### src/rtl/mem_port_arbiter.sv
// mem_port_arbiter: one single-port synchronous RAM shared by the fetch and data ports, one access in flight.
// Optional macro ARB_ROUND_ROBIN_EN alternates ties between ports; default is data-over-fetch priority.
module mem_port_arbiter #(
  parameter int ADDR_W  = 10,
  parameter int DATA_W  = 32,
  parameter int MEM_LAT = 1,
  parameter int CNT_W   = 4
) (
  input  logic              CLK,
  input  logic              RST,
  input  logic              if_req,
  input  logic [ADDR_W-1:0] if_addr,
  output logic              if_gnt,
  output logic              if_rvalid,
  output logic [DATA_W-1:0] if_rdata,
  input  logic              d_req,
  input  logic              d_we,
  input  logic [ADDR_W-1:0] d_addr,
  input  logic [DATA_W-1:0] d_wdata,
  output logic              d_gnt,
  output logic              d_rvalid,
  output logic [DATA_W-1:0] d_rdata,
  output logic              mem_en,
  output logic              mem_we,
  output logic [ADDR_W-1:0] mem_addr,
  output logic [DATA_W-1:0] mem_wdata,
  input  logic [DATA_W-1:0] mem_rdata,
  output logic              busy,
  output logic [1:0]        dbg_state
);

  // Handshake: a requester holds req and its fields stable until gnt; gnt is high for exactly the
  // one cycle the request is accepted, and rvalid pulses once when that request completes.
  typedef enum logic [1:0] {IDLE = 2'd0, ACCESS = 2'd1, WAIT = 2'd2, CAPTURE = 2'd3} state_t;

  state_t            state_q, state_d;
  logic [CNT_W-1:0]  cnt_q, cnt_d;
  logic              owner_q, owner_d;
  logic              we_q, we_d;
  logic              mem_en_q, mem_en_d;
  logic              mem_we_q, mem_we_d;
  logic [ADDR_W-1:0] addr_q, addr_d;
  logic [DATA_W-1:0] wdata_q, wdata_d;
  logic              if_rvalid_q, if_rvalid_d;
  logic              d_rvalid_q, d_rvalid_d;
  logic [DATA_W-1:0] if_rdata_q, if_rdata_d;
  logic [DATA_W-1:0] d_rdata_q, d_rdata_d;
  logic              busy_q, busy_d;
  logic              idle;
  logic              d_win;

`ifdef ARB_ROUND_ROBIN_EN
  logic last_d_q, last_d_d;
  // On a tie the port that did not win the previous grant goes first.
  assign d_win = d_req & (~if_req | ~last_d_q);
`else
  assign d_win = d_req;
`endif

  assign idle   = (state_q == IDLE) & ~RST;
  assign d_gnt  = idle & d_win;
  assign if_gnt = idle & if_req & ~d_win;

  always_comb begin
    state_d     = state_q;
    cnt_d       = cnt_q;
    owner_d     = owner_q;
    we_d        = we_q;
    addr_d      = addr_q;
    wdata_d     = wdata_q;
    mem_en_d    = 1'b0;
    mem_we_d    = 1'b0;
    if_rvalid_d = 1'b0;
    d_rvalid_d  = 1'b0;
    if_rdata_d  = if_rdata_q;
    d_rdata_d   = d_rdata_q;
`ifdef ARB_ROUND_ROBIN_EN
    last_d_d    = last_d_q;
`endif
    case (state_q)
      IDLE: begin
        if (if_req | d_req) begin
          owner_d  = d_win;
          we_d     = d_win & d_we;
          addr_d   = d_win ? d_addr : if_addr;
          wdata_d  = d_win ? d_wdata : wdata_q;
          mem_en_d = 1'b1;
          mem_we_d = d_win & d_we;
          state_d  = ACCESS;
`ifdef ARB_ROUND_ROBIN_EN
          last_d_d = d_win;
`endif
        end
      end
      ACCESS: begin
        if (MEM_LAT > 1) begin
          state_d = WAIT;
          cnt_d   = CNT_W'(MEM_LAT - 2);
        end else begin
          state_d = CAPTURE;
        end
      end
      WAIT: begin
        if (cnt_q == '0) state_d = CAPTURE;
        else             cnt_d   = cnt_q - CNT_W'(1);
      end
      CAPTURE: begin
        state_d = IDLE;
        // Store acks leave d_rdata alone so it keeps the last load value.
        if (owner_q) begin
          d_rvalid_d = 1'b1;
          if (!we_q) d_rdata_d = mem_rdata;
        end else begin
          if_rvalid_d = 1'b1;
          if_rdata_d  = mem_rdata;
        end
      end
      default: state_d = IDLE;
    endcase
    busy_d = (state_d != IDLE);
  end

  always_ff @(posedge CLK or posedge RST) begin
    if (RST) begin
      state_q     <= IDLE;
      cnt_q       <= '0;
      owner_q     <= 1'b0;
      we_q        <= 1'b0;
      addr_q      <= '0;
      wdata_q     <= '0;
      mem_en_q    <= 1'b0;
      mem_we_q    <= 1'b0;
      if_rvalid_q <= 1'b0;
      d_rvalid_q  <= 1'b0;
      if_rdata_q  <= '0;
      d_rdata_q   <= '0;
      busy_q      <= 1'b0;
`ifdef ARB_ROUND_ROBIN_EN
      last_d_q    <= 1'b0;
`endif
    end else begin
      state_q     <= state_d;
      cnt_q       <= cnt_d;
      owner_q     <= owner_d;
      we_q        <= we_d;
      addr_q      <= addr_d;
      wdata_q     <= wdata_d;
      mem_en_q    <= mem_en_d;
      mem_we_q    <= mem_we_d;
      if_rvalid_q <= if_rvalid_d;
      d_rvalid_q  <= d_rvalid_d;
      if_rdata_q  <= if_rdata_d;
      d_rdata_q   <= d_rdata_d;
      busy_q      <= busy_d;
`ifdef ARB_ROUND_ROBIN_EN
      last_d_q    <= last_d_d;
`endif
    end
  end

  assign mem_en    = mem_en_q;
  assign mem_we    = mem_we_q;
  assign mem_addr  = addr_q;
  assign mem_wdata = wdata_q;
  assign if_rvalid = if_rvalid_q;
  assign d_rvalid  = d_rvalid_q;
  assign if_rdata  = if_rdata_q;
  assign d_rdata   = d_rdata_q;
  assign busy      = busy_q;
  assign dbg_state = state_q;

endmodule

### config.mk
export PLATFORM = ihp-sg13g2
export DESIGN_NAME = mem_port_arbiter
export DESIGN_NICKNAME = d
export VERILOG_FILES = /design/src/rtl/mem_port_arbiter.sv
export SDC_FILE = /design/constraint.sdc
export NUM_CORES = 1
export LEC_CHECK = 0
export BUFFER_PORTS_ARGS = -buffer_cell sg13g2_buf_2
export CAP_MARGIN = 10
export CORE_MARGIN = 17
export CORE_UTILIZATION = 45
export DETAILED_ROUTE_END_ITERATION = 6
export GPL_ROUTABILITY_DRIVEN = 0
export GPL_TIMING_DRIVEN = 0
export PLACE_DENSITY = 0.76
export SYNTH_ARGS = -nofsm -noshare
export SYNTH_HDL_FRONTEND = slang
export SYNTH_SLANG_ARGS = --single-unit
### constraint.sdc
create_clock -name CLK -period 4.6 [get_ports CLK]
set_clock_uncertainty 0.2 [all_clocks]
set_input_delay 0.23 -clock CLK [delete_from_list [all_inputs] [get_ports CLK]]
set_output_delay 0.23 -clock CLK [all_outputs]
set_load 0.02 [all_outputs]
Word-level counts from Yosys, hierarchy flattened
Index checks and enable logic that the tools add are counted.
{ "op_classes": {"bitwise_logic": 11, "reduce_logical": 8, "n_eq_ne": 3, "mux": 12, "add_sub_neg": 1} }
{ "op_table": {"columns": ["op", "n"], "rows": [
  ["10-bit two-way mux", 1],
  ["1-bit two-way mux", 8],
  ["2-bit case mux with 4 select lines", 1],
  ["2-bit AND reduction", 3],
  ["3-bit AND reduction", 2],
  ["1-bit AND", 5],
  ["1-bit NOT", 5],
  ["2-bit equality test, second input constant", 2],
  ["4-bit zero test", 1],
  ["2-bit two-way mux", 2],
  ["4-bit by 1-bit subtractor with 4-bit output, second input constant", 1],
  ["2-bit by 1-bit equality test with 1-bit output, second input constant", 1],
  ["2-bit zero test", 1],
  ["2-bit nonzero test", 1],
  ["1-bit bitwise OR", 1]
]} }
{ "totals": {"regBits": 119, "in_bits": 89, "out_inout_bits": 115} }

Depth between registers and ports, before layout
Gate-level depths: netlist (run 1).
{ "logic_depth": {"word_depth": 4, "ltp_mapped": 5, "depth_no_buf": 3} }

Worst setup path after synthesis (run 1)
No wires, ideal clock.
{ "synth_timing": {"path_kind": "in2out", "startpoint": "input RST", "endpoint": "output d_gnt", "required_ps": 4170, "arrival_time_ps": 2331, "path_stages": 2, "path_slack_ps": 1839, "cell_sequence": "inv_1 -> and2_1"} }
{ "synth_via": {"elab_chain_cells": 3} }
{ "synth_rtl": {"columns": ["item", "line", "source"], "rows": [
  ["from (decl)", "10", "input logic RST,"],
  ["1-bit NOT", "60", "assign idle = (state_q == IDLE) & ~RST;"],
  ["1-bit AND", "60", null],
  ["1-bit AND", "61", "assign d_gnt = idle & d_win;"],
  ["to (decl)", "20", "output logic d_gnt,"]
]} }
No other way between the ends.

Worst setup path after layout (run 1)
{ "layout_timing": {"startpoint": "register state_q[1], in the netlist dbg_state[1]", "endpoint": "output d_gnt"} }
{ "layout_via": {"elab_chain_cells": 3} }
{ "layout_rtl": {"columns": ["item", "line", "source"], "rows": [
  ["from (decl)", "36", "state_t state_q, state_d;"],
  ["from (signal assigned)", "142", "state_q <= state_d;"],
  ["2-bit zero test", "60", null],
  ["1-bit AND", "60", null],
  ["1-bit AND", "61", null]
]} }
No other way between the ends.

==> results of run 1 <==
## how the worst max path moves through the flow
stage / from / end / slack, ns / depth (start not counted)
2_1_floorplan: RST / d_gnt / 1.84 / 2
3_3_place_gp: RST / d_gnt / 1.17 / 4
3_5_place_dp: dbg_state[1]$_DFF_PP0_ / d_gnt / 2.92 / 7
4_1_cts: dbg_state[1]$_DFF_PP0_ / d_gnt / 2.48 / 7
5_1_grt: dbg_state[1]$_DFF_PP0_ / d_gnt / 2.37 / 7
6_report: dbg_state[1]$_DFF_PP0_ / d_gnt / 2.50 / 7
## critical path: stages, from the launching register on
cell and delay, ns:
dfrbpq_1 0.27, nor2_1 0.17, and2_1 0.15, buf_8 0.10, buf_8 0.08, buf_1 0.24
and2_1 0.15, buf_2 0.10
## layout by cell type, fill, tap and decap left out
cell type / synthesis / routed
nor3_1: 4 / 4
and3_1: 1 / 1
xor2_1: 1 / 1
nor4_1: 1 / 1
dfrbpq_1: 119 / 119
inv_2: 1 / 1
nand2b_1: 2 / 2
nand2_1: 1 / 1
or2_1: 1 / 1
mux2_2: 3 / 3
nor3_2: 1 / 1
a21o_1: 3 / 3
o21ai_1: 2 / 2
nor2b_2: 1 / 1
buf_4: 1 / 34
and2_1: 3 / 3
inv_1: 5 / 14
buf_8: 11 / 27
nand3_1: 1 / 1
a21oi_1: 2 / 2
inv_4: 1 / 1
buf_1: 1 / 33
dlygate4sd3_1: 0 / 88
buf_2: 0 / 203
nor2_1: 4 / 4
mux2_1: 114 / 114
## routing by layer
metal   up-vias  global-route usage
Metal1     1855                   -
Metal2     1747               0.267
Metal3       41               0.131
Metal4        0                   0
Metal5        -                   0
## area by class of cell
class / count / area share
sequential: 119 / 0.449
timing repair buffer: 323 / 0.271
multi-input combinational: 145 / 0.185
clock buffer: 49 / 0.0660
buffer: 13 / 0.0217
clock inverter: 9 / 0.00377
inverter: 7 / 0.00350
## registers in the layout (all words and copies together), names as in the netlist
register	flops
busy	1
cnt_q	4
d_rdata	32
d_rvalid	1
dbg_state	2
if_rdata	32
if_rvalid	1
mem_addr	10
mem_en	1
mem_wdata	32
mem_we	1
owner_q	1
we_q	1
## logic make-up after synthesis
group	Yosys count	synth area share
AO/OA/AOI/OAI	7	0.00869
XOR/XNOR	1	0.00170
buffers and inverters	20	0.0381
flip-flops	119	0.681
multiplexers	117	0.249
AND/OR/NAND/NOR	20	0.0220
## through the flow
stage	util	power, µW	setup WS (ns)	hold WS (ns)	area, µm²
finish	0.715	4520	2.50	0.0461	13000
detailed placement	0.586	3640	2.92	0.0981	10600
global placement	0.573	3600	1.17	0.0854	10400
floorplan	-	3080	1.84	0.0686	8560
CTS	0.715	4530	2.48	0.0332	13000
global route	0.715	4710	2.37	0.0305	13000
## power by group through the flow
| stage | Sequential [µW] | Clock, µW | Combinational (µW) |
|---|---|---|---|
| after floorplan | 2530 | 0 | 555 |
| after global placement | 2270 | 0 | 1330 |
| after detailed placement | 2270 | 0 | 1360 |
| after CTS | 2260 | 845 | 1420 |
| after global routing | 2310 | 899 | 1500 |
| final | 2270 | 835 | 1420 |
## timing repair
| item | in CTS | in global routing |
|---|---|---|
| hold buffers | 88 | 0 |
| resized for setup | 0 | 0 |
| endpoints found under the hold margin | 110 | 0 |
==> impl_metrics.py, run 1 <==
metrics = {
    "cts": {
        "cts_tree": "built",
        "clock_latency_ns": 0.41,
        "htree_num_levels": 5,
        "clkTransAtPathRegs_ns": 0.04,
        "cts_buffer_depth": 3,
        "root_buffer": "buf_4",
        "cts_setup_buffers": 0,
        "cts.sinks": 119,
        "cts_buffers": 49,
    },
    "synthesis": {
        "postSynthAreaPerCell_um2": 30.1,
        "synth.most_common_cell": "dfrbpq_1",
        "synth_top_area_frac": 0.681,
        "yosysUniqueCellTypes": 24,
        "synthesis.area_um2": 8560,
        "synth_area_leaders": "dfrbpq_1 (68%), mux2_1 (24%), buf_8 (3.0%)",
        "synth-seq-cells": 119,
        "ys_dominant_reg_cell": "dfrbpq_1",
        "synth_cells": 284,
        "synth_warnings": 1,
        "yosysTopAreaCell": "dfrbpq_1",
        "synth_common_cells": "dfrbpq_1 (119), mux2_1 (114), buf_8 (11)",
        "ys_seq_area_frac": 0.681,
        "synth_fp_nets": 373,
    },
    "setup_path": {
        "end_kind": "primary output",
        "worstSetupPathType": "register to primary output",
        "timing.rr.start": "dbg_state[1]$_DFF_PP0_",
        "worstReg2RegEnd": "if_rdata[14]$_DFFE_PP0P_",
        "arrival_ns": 1.67,
        "crit_required_ns": 4.17,
        "r2r_cells": 5,
        "start_kind": "register",
        "r2r_setup_slack_ns": 2.95,
        "critPathMaxFanout": 8,
    },
    "worst_hold_path": {
        "min-delay-start": "d_req",
        "min_to": "mem_wdata[29]$_DFFE_PP0P_",
        "hold_path_class": "input port to register",
        "holdPathStages": 4,
    },
    "drt": {
        "via_per_inst": 5.48,
        "finalWirelength_um": 21200,
        "wl_metal4_um": 185,
        "wl_per_cell_um": 31.9,
        "drtAntennaViolNets": 0,
        "first_pass_iters": 4,
        "routed.top_layer": "Metal4",
        "drc_errors": 0,
        "drt_iter0_drc": 150,
        "num_vias": 3643,
        "drt-metal2-wl_um": 12800,
        "routed-wl-metal3_um": 8230,
    },
    "final_layout": {
        "fill_cells": 706,
        "nets": 747,
        "drive_gt1_frac": 0.408,
        "syn2layout_area_growth_pct": 51.6,
        "seqCellArea_um2": 5830,
        "stdcell_count": 665,
        "antenna_cells": 0,
        "multi_input_area_um2": 2410,
    },
    "grt": {
        "grt_usage": 0.0956,
        "antenna_found_initial": 0,
        "grt_pass1_vias": 4008,
        "overflow": 0,
        "grt_max_degree": 17,
        "grt_pass1_wl_um": 31400,
    },
    "power": {
        "power_frac_seq": 0.502,
        "p_clk_frac": 0.185,
        "sw_frac_of_total": 0.257,
        "p_sw_uw": 1160,
        "p_leak_uw": 0.463,
        "peakVddDrop_uv": 3590,
        "p_int_uw": 3360,
        "p_comb_frac": 0.313,
        "powerDensity_nw_per_um2": 348,
    },
    "floorplanning": {
        "die-area_um2": 29600,
        "initial_utilization": 0.471,
        "num_io_pins": 204,
        "dieHeight_um": 172,
        "taps": 0,
        "num_rows": 35,
        "core-area_um2": 18200,
        "die_w_um": 172,
    },
    "sta": {
        "worstMarginPinSlew_ns": 0.413,
        "finalHoldViolCount": 0,
        "min_period_over_period": 0.456,
        "min_period_ns": 2.10,
        "fmaxAchievable_mhz": 477,
        "rsz0062_at_grt": "false",
        "relSlewSlack": 0.835,
        "finalSetupTns_ns": 0,
        "finalSetupViolations": 0,
        "drv_fanout": 1,
        "drv_slew": 0,
    },
    "status": {
        "status": "complete, but fails checks",
        "violations": "max-fanout violations",
    },
    "placed_design": {
        "port_buffers": 203,
        "hpwl_um": 14600,
        "place_inst": 519,
    },
    "run": {
        "drv_cap": 0,
    },
}
No activity file was read; power rests on OpenSTA's default activity.
==> inputs of run 2 (changes only) <==
ABC_AREA = 1   (was not set)
PLACE_DENSITY = 0.78   (was 0.76)
clock period = 1.7 ns   (was 4.6 ns; I/O delays follow)
==> impl_metrics.py, run 2 <==
metrics = {
    "drt": {
        "routed-wl-metal3_um": 11100,
        "num_vias": 5434,
        "drt_iter0_drc": 423,
        "finalWirelength_um": 26900,
        "drt-metal2-wl_um": 13600,
        "wl_per_cell_um": 28.6,
        "first_pass_iters": 5,
        "wl_metal4_um": 2120,
        "via_per_inst": 5.77,
        "drtAntennaViolNets": 0,
        "drc_errors": 0,
    },
    "sta": {
        "rsz0062_at_grt": "false",
        "drv_slew": 0,
        "worstMarginPinSlew_ns": 0.255,
        "drv_fanout": 1,
        "finalHoldViolCount": 0,
        "relSlewSlack": 0.898,
        "min_period_over_period": 0.943,
        "worst_hold_slack_ns": 0.0769,
        "fmaxAchievable_mhz": 623,
        "finalSetupViolations": 0,
        "min_period_ns": 1.60,
        "finalSetupTns_ns": 0,
    },
    "placed_design": {
        "place_inst": 788,
        "placed_area_um2": 11200,
        "hpwl_um": 17500,
        "port_buffers": 202,
    },
    "status": {
        "violations": "max-fanout violations",
        "status": "complete, but fails checks",
    },
    "grt": {
        "grt_max_degree": 17,
        "grt_pass1_wl_um": 40700,
        "use_metal4": 0.0102,
        "overflow": 0,
        "grt_pass1_vias": 5457,
        "use_metal2": 0.312,
        "grt_usage": 0.118,
        "antenna_found_initial": 0,
        "top_usage_layer": "Metal2",
        "gr-usage-metal3": 0.167,
    },
    "final_layout": {
        "mostFrequentLayoutCells": "buf_2 (216), nand2_1 (180), dfrbpq_1 (117)",
        "drive_gt1_frac": 0.295,
        "final_common_cell": "buf_2",
        "nets": 1023,
        "stdcell_area_um2": 14300,
        "antenna_cells": 0,
        "utilization": 0.744,
        "stdcell_count": 941,
        "syn2layout_area_growth_pct": 58.6,
    },
    "floorplanning": {
        "taps": 0,
        "die_w_um": 176,
        "num_rows": 36,
        "dieHeight_um": 176,
        "num_io_pins": 204,
        "initial_utilization": 0.469,
        "die-area_um2": 30800,
        "core-area_um2": 19200,
    },
    "worst_hold_path": {
        "hold_path_class": "register to register",
    },
    "cts": {
        "htree_num_levels": 5,
        "clock_latency_ns": 0.36,
        "root_buffer": "buf_8",
        "cts_tree": "built",
        "cts_buffers": 49,
        "cts.sinks": 119,
        "clkTransAtPathRegs_ns": 0.02,
        "cts_buffer_depth": 3,
    },
    "setup_path": {
        "timing.rr.start": "dbg_state[1]$_DFF_PP0_",
        "start_kind": "register",
        "worstReg2RegEnd": "mem_wdata[15]$_DFFE_PP0P_",
        "r2r_setup_slack_ns": 0.21,
        "critical_path.endpoint": "d_gnt",
        "end_kind": "primary output",
        "worstSetupPathType": "register to primary output",
        "r2r_cells": 7,
        "crit_path_start": "dbg_state[1]$_DFF_PP0_",
        "arrival_ns": 1.32,
        "crit_required_ns": 1.41,
        "critPathMaxFanout": 8,
    },
    "synthesis": {
        "ys_seq_area_frac": 0.647,
        "synth-seq-cells": 119,
        "synth_warnings": 1,
        "synth.most_common_cell": "nand2_1",
        "synth_common_cells": "nand2_1 (180), dfrbpq_1 (119), inv_1 (82)",
        "synth_top_area_frac": 0.647,
        "synthesis.area_um2": 9010,
        "synth_cells": 539,
        "yosysTopAreaCell": "dfrbpq_1",
        "postSynthAreaPerCell_um2": 16.7,
        "synth_area_leaders": "dfrbpq_1 (65%), nand2_1 (14%), o21ai_1 (7.9%)",
        "synth_fp_nets": 628,
        "yosysUniqueCellTypes": 16,
        "ys_dominant_reg_cell": "dfrbpq_1",
    },
    "power": {
        "peakVddDrop_uv": 30800,
        "p_leak_uw": 0.464,
        "powerDensity_nw_per_um2": 959,
    },
    "run": {
        "drv_cap": 0,
    },
}
[run 2: cell families (layout without fill, tap and decap cells)]
| group | Yosys count | in the layout | synth area share |
|---|---|---|---|
| AO/OA/AOI/OAI | 79 | 79 | 0.0795 |
| buffers and inverters | 110 | 512 | 0.0779 |
| flip-flops | 119 | 119 | 0.647 |
| AND/OR/NAND/NOR | 231 | 231 | 0.196 |
[run 2: layout make-up]
| type | count | area, µm² |
|---|---|---|
| Sequential cell | 119 | 5830 |
| Fill cell | 730 | 4910 |
| Timing Repair Buffer | 344 | 3720 |
| Multi-Input combinational cell | 310 | 2480 |
| Clock buffer | 49 | 1500 |
| Inverter | 82 | 448 |
| Buffer | 28 | 256 |
| Clock inverter | 9 | 49.0 |
[run 2: timing repair]
action | in CTS | in global routing
resized for setup | 5 | 4
hold buffers | 93 | 0
setup endpoints to repair | 1 | 1
setup buffers | 1 | 1
pin swaps | 2 | 2
hold endpoints to repair | 110 | 0
[run 2: worst min-delay path by stage]
stage	start	end	slack, ns	depth (start not counted)
3_3_place_gp	d_we	mem_we$_DFF_PP0_	0.05	2
3_5_place_dp	d_we	mem_we$_DFF_PP0_	0.06	2
5_1_grt	mem_rdata[28]	if_rdata[28]$_DFFE_PP0P_	0.04	4
2_1_floorplan	d_we	mem_we$_DFF_PP0_	-0.02	1
4_1_cts	d_wdata[2]	mem_wdata[2]$_DFFE_PP0P_	0.06	4
6_report	cnt_q[3]$_DFFE_PP0P_	cnt_q[3]$_DFFE_PP0P_	0.08	1
[run 2: power breakdown]
part	internal [µW]	switching, µW
registers	5630	478
logic	1460	2230
clock network	2800	1110
[run 2: critical path, stage by stage (launching register included)]
cell      delay, ns
dfrbpq_2       0.21
nor2_2         0.10
nand2_2        0.08
buf_2          0.10
buf_4          0.09
buf_4          0.09
buf_4          0.10
nor2_1         0.07
buf_2          0.11
[run 2: routing by layer]
layer / vias to the layer above / share of wire
Metal3: 307 / 0.41
Metal2: 2555 / 0.51
Metal1: 2562 / -
Metal5: - / 0.0017
Metal4: 10 / 0.079
[run 2: per-stage QoR]
step,setup WS (ns),total power [µW]
6_report,0.0961,13700
5_1_grt,0.00268,14300
4_1_cts,0.00849,13600
2_1_floorplan,0.102,7840
3_5_place_dp,0.170,9480
3_3_place_gp,-0.301,9240
==> inputs of run 3 (changes only) <==
CELL_PAD_IN_SITES_DETAIL_PLACEMENT = 1   (was not set)
CELL_PAD_IN_SITES_GLOBAL_PLACEMENT = 2   (was not set)
CORE_UTILIZATION = 28   (was 45)
PLACE_DENSITY = not set   (was 0.78)
PLACE_DENSITY_LB_ADDON = 0.1   (was not set)
==> impl_metrics.py, run 3 (same netlist as run 2, synthesis figures left out) <==
metrics = {
    "floorplanning": {
        "taps": 0,
        "core-area_um2": 31100,
        "num_rows": 46,
        "num_io_pins": 204,
        "die-area_um2": 45500,
        "die_w_um": 213,
        "dieHeight_um": 213,
        "initial_utilization": 0.289,
    },
    "sta": {
        "finalHoldViolCount": 0,
        "fmaxAchievable_mhz": 637,
        "min_period_over_period": 0.923,
        "drv_slew": 0,
        "drv_fanout": 1,
        "relSlewSlack": 0.898,
        "worstMarginPinSlew_ns": 0.256,
        "finalSetupViolations": 0,
        "min_period_ns": 1.57,
        "rsz0062_at_grt": "false",
    },
    "cts": {
        "cts.sinks": 119,
        "cts_buffers": 49,
        "cts_tree": "built",
        "cts_buffer_depth": 3,
        "clkTransAtPathRegs_ns": 0.02,
        "root_buffer": "buf_8",
        "clock_latency_ns": 0.36,
        "htree_num_levels": 5,
    },
    "drt": {
        "wl_metal4_um": 162,
        "num_vias": 4836,
        "drt_iter0_drc": 177,
        "via_per_inst": 5.11,
        "drtAntennaViolNets": 0,
        "wl_per_cell_um": 27.7,
        "drt-metal2-wl_um": 14600,
        "first_pass_iters": 4,
        "drc_errors": 0,
        "finalWirelength_um": 26200,
        "routed-wl-metal3_um": 11500,
    },
    "placed_design": {
        "port_buffers": 202,
        "hpwl_um": 20100,
        "placed_area_um2": 11200,
        "place_inst": 789,
    },
    "setup_path": {
        "start_kind": "register",
        "arrival_ns": 1.28,
        "critPathMaxFanout": 8,
        "crit_path_frequent_cell": "buf_4",
        "slowest_delay_ns": 0.21,
        "cpMaxStageDelayCell": "dfrbpq_2",
        "crit_required_ns": 1.41,
        "crit_path_start": "dbg_state[0]$_DFF_PP0_",
        "timing.rr.start": "dbg_state[0]$_DFF_PP0_",
        "worstSetupPathType": "register to primary output",
        "cp_cell_sequence": "nor2_2 > nand2_2 > buf_2 > buf_4 > buf_4 > buf_4 > nor2_1 > buf_2",
        "end_kind": "primary output",
        "cp_num_buf_inv": 5,
        "cp_top_family": "buffers and inverters",
    },
    "final_layout": {
        "antenna_cells": 0,
        "drive_gt1_frac": 0.295,
        "stdcell_count": 947,
        "nets": 1029,
        "final_common_cell": "buf_2",
        "mostFrequentLayoutCells": "buf_2 (217), nand2_1 (180), dfrbpq_1 (117)",
        "fill_cells": 2126,
        "syn2layout_area_growth_pct": 59.7,
        "stdcell_area_um2": 14400,
    },
    "grt": {
        "overflow": 0,
        "grt_max_degree": 17,
        "grt_usage": 0.0780,
        "antenna_found_initial": 0,
        "grt_pass1_vias": 5453,
        "grt_pass1_wl_um": 40200,
    },
    "worst_hold_path": {
        "hold_path_class": "input port to async pin",
    },
    "power": {
        "p_sw_uw": 3740,
        "peakVddDrop_uv": 15600,
        "sw_frac_of_total": 0.273,
        "p_leak_uw": 1.09,
        "powerDensity_nw_per_um2": 951,
        "p_clk_frac": 0.286,
        "p_int_uw": 9950,
        "p_comb_frac": 0.270,
        "power_frac_seq": 0.444,
    },
    "status": {
        "status": "complete, but fails checks",
        "violations": "max-fanout violations",
    },
    "run": {
        "drv_cap": 0,
    },
}
==> run 3: cell count changes in the layout (fill, tap and decap cells not counted), sizes merged <==
cell         previous run  this run
dlygate4sd2             1         0
buf                   328       329
dlygate4sd3            92        98
==> run 3: worst register-to-register path, stage delays in order, from the launching register on <==
cell	delay (ns)
dfrbpq_2	0.21
nor2_2	0.08
nand2_2	0.07
buf_2	0.10
buf_4	0.10
buf_4	0.09
buf_2	0.12
o21ai_1	0.09
dlygate4sd3_1	0.38
==> run 3: area by class of cell <==
type	instances	area [µm²]	area share
Buffer	28	256	0.0178
Clock buffer	49	1500	0.105
Clock inverter	9	49.0	0.00340
Inverter	82	448	0.0311
Multi-Input combinational cell	310	2480	0.173
Sequential cell	119	5830	0.405
Timing Repair Buffer	350	3810	0.265
==> run 3: worst paths after layout <==
path | depth (start not counted) | slack, ns | end
max reg2reg | 8 | 0.14 | mem_wdata[23]$_DFFE_PP0P_
min reg2reg | 1 | 0.08 | cnt_q[3]$_DFFE_PP0P_
max in group asynchronous | 6 | 0.39 | if_rdata[0]$_DFFE_PP0P_
min in group CLK | 4 | 0.07 | mem_wdata[7]$_DFFE_PP0P_
min | 4 | 0.05 | if_rdata[26]$_DFFE_PP0P_
max | 8 | 0.13 | d_gnt
==> run 3: timing repair <==
action	4_1_cts	5_1_grt
gates resized for setup	6	3
endpoints found under the setup margin	1	5
gates cloned	0	0
pin swaps	0	1
setup buffers	0	2
hold endpoints to repair	115	0
hold buffers	98	0
==> run 3: per-stage QoR <==
step / hold slack [ns] / TNS, ns / setup WS (ns) / util / total power (µW)
global placement: 0.0587 / -43.30 / -0.439 / 0.348 / 9400
finish: 0.0497 / 0 / 0.131 / 0.462 / 13700
CTS: 0.0521 / 0 / 0.0206 / 0.461 / 13800
floorplan: -0.0175 / 0 / 0.102 / - / 7840
detailed placement: 0.0584 / 0 / 0.182 / 0.360 / 9590
global route: 0.0548 / 0 / 0.0239 / 0.462 / 14400
==> run 3: power groups by stage <==
stage               logic [µW]  registers, µW  clock network (µW)
global route              4090           6190                4100
floorplan                 1130           6710                   0
CTS                       3760           6100                3950
detailed placement        3490           6100                   0
finish                    3700           6080                3910
global placement          3310           6090                   0
==> run 3: metal layers <==
metal / part of all wire / global-route usage
Metal5: 0 / 0
Metal4: 0.0062 / 0.00155
Metal3: 0.44 / 0.123
Metal2: 0.56 / 0.196
